### src/rtl/dst_tracker.sv
// Destination-register tracker for a 5-stage pipeline.
// Carries the write tags of the EX/MEM/WB stages and generates the stall
// for load-use hazards and for draining the pipe after a halt.
module dst_tracker #(
    parameter int         LOAD_STALL = 1,
    parameter logic [3:0] OP_LW      = 4'h8,
    parameter logic [3:0] OP_HLT     = 4'hF
) (
    input  logic       clk,
    input  logic       rst_n,
    input  logic       id_valid,
    input  logic [3:0] id_opCode,
    input  logic [3:0] id_wrReg,
    input  logic [3:0] id_rdReg1,
    input  logic [3:0] id_rdReg2,
    input  logic       flush,
    output logic [3:0] wrReg_EX,
    output logic [3:0] wrReg_MEM,
    output logic [3:0] wrReg_WB,
    output logic       ex_isLoad,
    output logic       stall,
    output logic       halted
);

    typedef enum logic [1:0] {RUN, LDSTALL, DRAIN, HALTED} state_t;

    state_t     state, state_nxt;
    logic [1:0] cnt, cnt_nxt;
    logic       hazard;
    logic       issue;
    logic [3:0] ex_tag_nxt;
    logic       ex_load_nxt;
    logic       pipe_empty;

    // Register 0 can never match here: wrReg_EX must be non-zero for a hazard.
    assign hazard = ex_isLoad && (wrReg_EX != 4'h0) && id_valid &&
                    ((id_rdReg1 == wrReg_EX) || (id_rdReg2 == wrReg_EX));

    assign pipe_empty = (wrReg_EX == 4'h0) && (wrReg_MEM == 4'h0) && (wrReg_WB == 4'h0);

    // Next-state, bubble counter and stall decode; flush outranks stall in RUN/LDSTALL.
    always_comb begin
        state_nxt = state;
        cnt_nxt   = cnt;
        stall     = 1'b0;
        case (state)
            RUN: begin
                if (hazard && !flush) begin
                    stall   = 1'b1;
                    cnt_nxt = 2'(LOAD_STALL - 1);
                    if (LOAD_STALL > 1) state_nxt = LDSTALL;
                end else if (flush) begin
                    cnt_nxt = 2'd0;
                end else if (id_valid && (id_opCode == OP_HLT)) begin
                    state_nxt = DRAIN;
                end
            end
            LDSTALL: begin
                if (flush) begin
                    cnt_nxt   = 2'd0;
                    state_nxt = RUN;
                end else begin
                    stall   = 1'b1;
                    cnt_nxt = cnt - 2'd1;
                    if (cnt == 2'd1) state_nxt = RUN;
                end
            end
            DRAIN: begin
                stall = 1'b1;
                if (pipe_empty) state_nxt = HALTED;
            end
            HALTED: begin
                stall = 1'b1;
            end
            default: begin
                state_nxt = RUN;
            end
        endcase
    end

    // Tag entering EX: the ID instruction only when it actually issues; HLT writes nothing.
    always_comb begin
        issue       = id_valid && !flush && !stall;
        ex_tag_nxt  = (issue && (id_opCode != OP_HLT)) ? id_wrReg : 4'h0;
        ex_load_nxt = issue && (id_opCode == OP_LW);
    end

    // State register and tag shift; tags freeze once halted.
    always_ff @(posedge clk) begin
        if (!rst_n) begin
            state     <= RUN;
            cnt       <= 2'd0;
            halted    <= 1'b0;
            wrReg_EX  <= 4'h0;
            wrReg_MEM <= 4'h0;
            wrReg_WB  <= 4'h0;
            ex_isLoad <= 1'b0;
        end else begin
            state  <= state_nxt;
            cnt    <= cnt_nxt;
            halted <= (state_nxt == HALTED);
            if (state != HALTED) begin
                wrReg_WB  <= wrReg_MEM;
                wrReg_MEM <= wrReg_EX;
                wrReg_EX  <= ex_tag_nxt;
                ex_isLoad <= ex_load_nxt;
            end
        end
    end

endmodule

### config.mk
export PLATFORM = ihp-sg13g2
export DESIGN_NAME = dst_tracker
export DESIGN_NICKNAME = d
export VERILOG_FILES = /design/src/rtl/dst_tracker.sv
export SDC_FILE = /design/constraint.sdc
export NUM_CORES = 1
export LEC_CHECK = 0
export ABC_CLOCK_PERIOD_IN_PS = 1950
export BUFFER_PORTS_ARGS = -buffer_cell sg13g2_buf_4
export CAP_MARGIN = 20
export CORE_AREA = 24 24 87 90
export DETAILED_ROUTE_END_ITERATION = 16
export DIE_AREA = 0 0 111 114
export PLACE_DENSITY_LB_ADDON = 0.3
export SLEW_MARGIN = 25
export SYNTH_ARGS = -nofsm -noshare
export SYNTH_HDL_FRONTEND = slang
export SYNTH_SLANG_ARGS = --single-unit
export TNS_END_PERCENT = 5
### constraint.sdc
create_clock -name clk -period 1.95 [get_ports clk]
set_clock_uncertainty 0.15 [all_clocks]
set_input_delay 0.0975 -clock clk [delete_from_list [all_inputs] [get_ports clk]]
set_output_delay 0.0975 -clock clk [all_outputs]
set_load 0.005 [all_outputs]
==> flow_metrics.tcl, run 1 <==
set metrics [dict create \
    grt_pass1_vias 1006 \
    hpwl_microns 3120 \
    peakVddDrop_mv 0.983 \
    final_common_cell "buf_4" \
    start_util_pct 45.6 \
    globalRoutemetal3Util_pct 7.79 \
    antenna_found_initial 0 \
    p_per_area_nw_per_um2 278 \
    syn_area_per_cell_sq_um 15.6 \
    endpoint_kind "output pin" \
    setup_violations 0 \
    leakagePower_uw 0.0944 \
    switching_share_pct 15.4 \
    worstMarginPinSlew_ps 274 \
    drtIter0Drc 44 \
    die_w_microns 111 \
    overflow 0 \
    hold_viol 0 \
    grt_pass1_wl_microns 6170 \
    cap_violations 0 \
    fin_crit_ps 1460 \
    grt_max_degree 9 \
    synth.distinct_cells 20 \
    fin_setup_tns_ps 0 \
    cp_common_cell "o21ai_1" \
    outcome "completed" \
    combPwrFrac_pct 8.8 \
    fin_nets 197 \
    mappedNetlistArea_sq_um 1730 \
    whs_endpoint "ex_isLoad" \
    cts_setup_buffers 0 \
    drive_gt1_share_pct 22.6 \
    r2r_cells 6 \
    internal_power_uw 595 \
    path_delay_family "compound AO/OA/AOI/OAI gates" \
    cts_tree "built" \
    ant_nets 0 \
    io_buffers 34 \
    cts_root_buf "buf_2" \
    switching_power_uw 109 \
    crit_chain "xor2_1, nor4_1, o21ai_1, o21ai_1, buf_4" \
    dr.pass1.iters 4 \
    min_from "flush" \
    rsz0062_at_grt "no" \
    grt_use_total_pct 4.50 \
    drv_fanout 0 \
    hp-class "in -> reg" \
    wl_microns 3840 \
    vias_per_cell 5.40 \
    multi_input_area_sq_um 782 \
    die_y_microns 114 \
    cts_resized 0 \
    r2r-end "ex_isLoad" \
    gp_congestion 0.554 \
    n_antenna_cell 0 \
    synth_warnings 1 \
    most-common-layout-cells "buf_4 (34), dfrbpq_1 (18), tiehi (18)" \
    slowest_delay_ps 250 \
    dr_wl_metal3_microns 1940 \
    drc_errors 0 \
    power_frac_seq_pct 72.0 \
    wl_metal2_microns 1840 \
    crit_arrival_ps 1220 \
    worstReg2RegStart "state[1]" \
    critPathKind "reg -> out" \
    clkPwrFrac_pct 19.2 \
    vias 956 \
    critical_path.max_fanout 6 \
    clockBufferDepth 2 \
    relSlewSlack_pct 89.1 \
    use_metal4_pct 0 \
    regArea_sq_um 882 \
    drt-wirelength-per-cell_microns 21.7 \
    fin_crit_sh_pct 75.1 \
    path_clk_slew_ps 60 \
    taps 0 \
    grt_busiest_layer "Metal2" \
    grtUsagemetal2_pct 10.6 \
    core_region_area_sq_um 3800 \
    clock-sinks 18 \
    ios 35 \
    n_fill_cell 208 \
    area_delta_synth_final_pct 45.9 \
    seq_area_frac_synth_pct 50.9 \
    critPathBufInv 1 \
    netlist_instances 111 \
    cp.required_ps 1700 \
    setup.worst_path.start_class "flip-flop" \
    dieArea_sq_um 12700 \
    critical_path.slowest_cell "dfrbpq_1" \
    numCtsBuffers 5 \
    worstSetupStartpoint "wrReg_EX[0]" \
    rrSetupSlack_ps 510 \
    hold-path-cell-count 4 \
    dp_cells 163 \
    fmax_mhz 683 \
    route.metal4.wl_microns 63 \
    ys_ff_latch 18 \
    cts.htree.levels 2 \
    clock_latency_ps 190 \
    fin_cells 177 \
    maxSlewViolCount 0 \
    rows 16 \
]
[state kept, by name, summed over array words and instances (netlist names)]
signal	count
cnt	2
ex_isLoad	1
halted	1
state	2
wrReg_EX	4
wrReg_MEM	4
wrReg_WB	4
[routing by layer]
layer / up-vias / share of wire (%)
Metal5: - / 0
Metal4: 0 / 1.6
Metal3: 12 / 50
Metal2: 437 / 48
Metal1: 507 / -
[metrics by stage]
stage          area (sq um)  setup slack [ps]  hold slack, ps  total power, uW  util (%)
2_1_floorplan          1860               771            58.2              535         -
3_3_place_gp           2360               613             126              568      62.0
3_5_place_dp           2360               537             127              568      62.0
4_1_cts                2530               462            44.8              707      66.5
5_1_grt                2530               347            45.1              726      66.5
6_report               2530               486            50.0              704      66.5
[synth_stat cells, drive strengths merged]
master / number / area (sq um)
nand3b: 1 / 12.7
nor3: 1 / 9.07
nand3: 12 / 109
a21oi: 15 / 136
nand2b: 1 / 9.07
nand4: 1 / 10.9
tiehi: 1 / 7.26
inv: 6 / 32.7
buf: 4 / 29.0
nor4: 6 / 76.2
nor2b: 3 / 27.2
nand2: 17 / 123
nor2: 6 / 43.5
xor2: 8 / 116
dfrbpq: 18 / 882
o21ai: 8 / 72.6
and3: 1 / 12.7
and4: 1 / 14.5
and2: 1 / 9.07
[logic make-up (layout without fill, tap and decap cells)]
family,count (synthesis),after routing,share of synthesized area (%)
other,1,18,0.419
and+or+nand+nor,51,51,26.4
buffers and inverters,10,59,3.56
xor gates and xnor gates,8,8,6.70
AOI/OAI and AO/OA,23,23,12.0
DFF,18,18,50.9
[power groups by stage]
stage	Sequential [uW]	Clock, uW	Combinational [uW]
2_1_floorplan	514	0	21.2
3_3_place_gp	515	0	52.7
3_5_place_dp	515	0	53.2
4_1_cts	506	139	61.1
5_1_grt	506	152	67.5
6_report	507	135	61.6
[final cells by class]
| type | instances | share of cell area [%] |
|---|---|---|
| Inverter | 6 | 1.29 |
| Sequential cell | 18 | 34.9 |
| Clock buffer | 5 | 1.79 |
| Clock inverter | 2 | 0.431 |
| Tie cell | 18 | 5.17 |
| Timing Repair Buffer | 46 | 25.5 |
| Multi-Input combinational cell | 82 | 30.9 |
[worst max-delay path by stage]
| stage | depth (start not counted) | end | slack (ps) |
|---|---|---|---|
| final | 5 | stall | 490 |
| after global routing | 5 | stall | 350 |
| after CTS | 5 | stall | 460 |
| after detailed placement | 5 | wrReg_EX[2] | 540 |
| after global placement | 5 | wrReg_EX[2] | 610 |
| after floorplan | 5 | wrReg_EX[0] | 770 |
[what timing repair did]
action,in CTS,in global routing
hold endpoints to repair,8,0
hold buffers,7,0
endpoints found under the setup margin,0,0
[worst reg2reg max path, stage by stage (launching register included)]
cell	delay [ps]
dfrbpq_1	220
buf_1	130
nand3b_1	150
nor4_1	140
dlygate4sd3_1	400
nand3_1	80
nand2_1	50
(Power assumes the default switching activity.)
==> run 2, diff against run 1 <==
Settings changed: ABC_AREA from default to 1, ABC_CLOCK_PERIOD_IN_PS 1950 to 1300, CORE_AREA 24 24 87 90 to default, CORE_MARGIN from default to 24, CORE_UTILIZATION from default to 46, DIE_AREA 0 0 111 114 to default.
Clock period 1.95 ns to 1.3 ns, I/O delays scaled along.
==> flow_metrics.tcl, run 2 <==
set metrics [dict create \
    outcome "completed" \
    drc_errors 0 \
    n_antenna_cell 0 \
    r2r-end "wrReg_EX[2]" \
    hold_viol 0 \
    crit_arrival_ps 1050 \
    gp_congestion 0.526 \
    clock-sinks 18 \
    netlist.area_leader.share_pct 49.3 \
    drv_fanout 0 \
    seq_area_frac_synth_pct 49.3 \
    min_from "id_valid" \
    overflow 0 \
    setup.worst_path.start_class "flip-flop" \
    hp-class "in -> reg" \
    hpwl_microns 3090 \
    final_core_util_pct 75.5 \
    drt-wirelength-per-cell_microns 20.4 \
    route.metal4.wl_microns 65 \
    fin_setup_tns_ps 0 \
    relSlewSlack_pct 92.9 \
    dr_wl_metal3_microns 1660 \
    synth_top_flop_cell "dfrbpq_1" \
    rows 15 \
    setup_violations 0 \
    critPathKind "reg -> out" \
    dieArea_sq_um 12200 \
    grt_max_degree 9 \
    final_common_cell "buf_4" \
    netlist_instances 122 \
    clockBufferDepth 2 \
    grt_pass1_vias 937 \
    p_per_area_nw_per_um2 406 \
    core_region_area_sq_um 3510 \
    grt_use_total_pct 4.59 \
    synth.distinct_cells 23 \
    synth_area_leaders "dfrbpq_1 (49%), a21oi_1 (6.6%), xor2_1 (6.5%)" \
    numCtsBuffers 5 \
    critical_path.max_fanout 6 \
    rrSetupSlack_ps 80 \
    peakVddDrop_mv 3.97 \
    endpoint_kind "output pin" \
    cap_violations 0 \
    mappedNetlistArea_sq_um 1790 \
    path_clk_slew_ps 60 \
    start_util_pct 51.0 \
    worstSetupStartpoint "wrReg_EX[0]" \
    drtIter0Drc 74 \
    fin_crit_sh_pct 97.1 \
    r2r_cells 10 \
    worst_hold_slack_ps 12.9 \
    io_buffers 34 \
    fin_nets 214 \
    syn_area_per_cell_sq_um 14.7 \
    dp_cells 175 \
    leakagePower_uw 0.0745 \
    wl_metal2_microns 2230 \
    drive_gt1_share_pct 24.7 \
    post-synth-top-area-cell "dfrbpq_1" \
    ys_ff_latch 18 \
    vias 989 \
    netlist_top_cells_count "dfrbpq_1 (18), inv_1 (17), nand2_1 (15), a21oi_1 (13)" \
    grt_pass1_wl_microns 6020 \
    vias_per_cell 5.10 \
    worstMarginPinSlew_ps 179 \
    fmax_mhz 793 \
    dr.pass1.iters 4 \
    taps 0 \
    rsz0062_at_grt "yes" \
    wl_microns 3960 \
    antenna_found_initial 0 \
    fin_crit_ps 1260 \
    n_fill_cell 152 \
    area_delta_synth_final_pct 48.1 \
    worstReg2RegStart "wrReg_EX[0]" \
    ant_nets 0 \
    cts_root_buf "buf_2" \
    synth.most_common_cell "dfrbpq_1" \
    die_y_microns 110 \
    whs_endpoint "state[1]" \
    cts.htree.levels 2 \
    die_w_microns 110 \
    maxSlewViolCount 0 \
    fin_cells 194 \
    hold-path-cell-count 5 \
    p_total_uw 1080 \
    synth_warnings 1 \
    most-common-layout-cells "buf_4 (35), inv_1 (19), tiehi (18)" \
    cp.required_ps 1090 \
    reg_top3 "wrReg_EX x4, wrReg_MEM x4, wrReg_WB x4" \
    cts_tree "built" \
    clock_latency_ps 190 \
    ios 35 \
]
## run 2: changes by cell type in the layout (fill, tap and decap cells not counted), sizes merged, moves of 2 or more
cell   delta
inv      +12
nand3     -9
nor2b     +6
nor3      +4
nor4      -4
buf       +3
nor2      +3
a21oi     -2
nand4     +2
## run 2: routing by layer
| layer | vias to the layer above | track usage [%] | part of all wire [%] |
|---|---|---|---|
| Metal1 | 536 | - | - |
| Metal4 | 0 | 0 | 1.6 |
| Metal5 | - | 0 | 0 |
| Metal2 | 439 | 12.4 | 56 |
| Metal3 | 14 | 6.63 | 42 |
## run 2: what timing repair did
action,4_1_cts,5_1_grt
gates cloned,0,0
pin swaps,0,2
setup buffers,1,3
hold buffers,8,0
hold endpoints to repair,15,0
resized for setup,0,5
endpoints found under the setup margin,2,7
## run 2: power breakdown
part / switching [uW] / internal (uW) / total (uW)
clock: 122 / 81.1 / 203
combinational: 44.1 / 67.5 / 112
sequential: 5.61 / 755 / 761
total: 172 / 903 / 1080
## run 2: layout make-up
| cell class | count | area, sq um | area share, % |
|---|---|---|---|
| inverters | 18 | 99.8 | 3.77 |
| tie cells | 18 | 131 | 4.93 |
| clock inverters | 2 | 10.9 | 0.411 |
| flip-flops and latches | 18 | 889 | 33.6 |
| clock buffers | 5 | 45.4 | 1.71 |
| multi-input cells | 83 | 786 | 29.7 |
| repair buffers | 50 | 688 | 26.0 |
## run 2: worst max path at each step
stage / slack [ps] / cells past startpoint / end
after floorplan: 170 / 9 / wrReg_EX[0]
after global placement: 40 / 9 / wrReg_EX[2]
after detailed placement: 20 / 9 / wrReg_EX[3]
after CTS: 30 / 10 / wrReg_EX[3]
after global routing: -50 / 7 / stall
final: 40 / 7 / stall
## run 2: cells by family (layout without fill, tap and decap cells)
| family | Yosys count | count (layout) | share of synthesized area, % |
|---|---|---|---|
| xor gates and xnor gates | 8 | 8 | 6.49 |
| buffers and inverters | 20 | 75 | 6.39 |
| AOI/OAI and AO/OA | 23 | 23 | 11.8 |
| other | 1 | 18 | 0.406 |
| DFF | 18 | 18 | 49.3 |
| and+or+nand+nor | 52 | 52 | 25.7 |
## run 2: worst max-delay path, cell delays in order, from the launching register on
cell	delay (ps)
dfrbpq_2	230
xor2_1	110
nor2_1	90
nand2_1	80
nand2_1	50
nand2_2	70
a22oi_1	100
buf_4	120
## run 2: per-stage QoR
stage | setup slack (ps) | instance area (sq um)
after floorplan | 170 | 1910
after global placement | 39.3 | 2420
after detailed placement | 16.3 | 2420
after CTS | 25.8 | 2620
after global routing | -54.0 | 2650
final | 38.3 | 2650
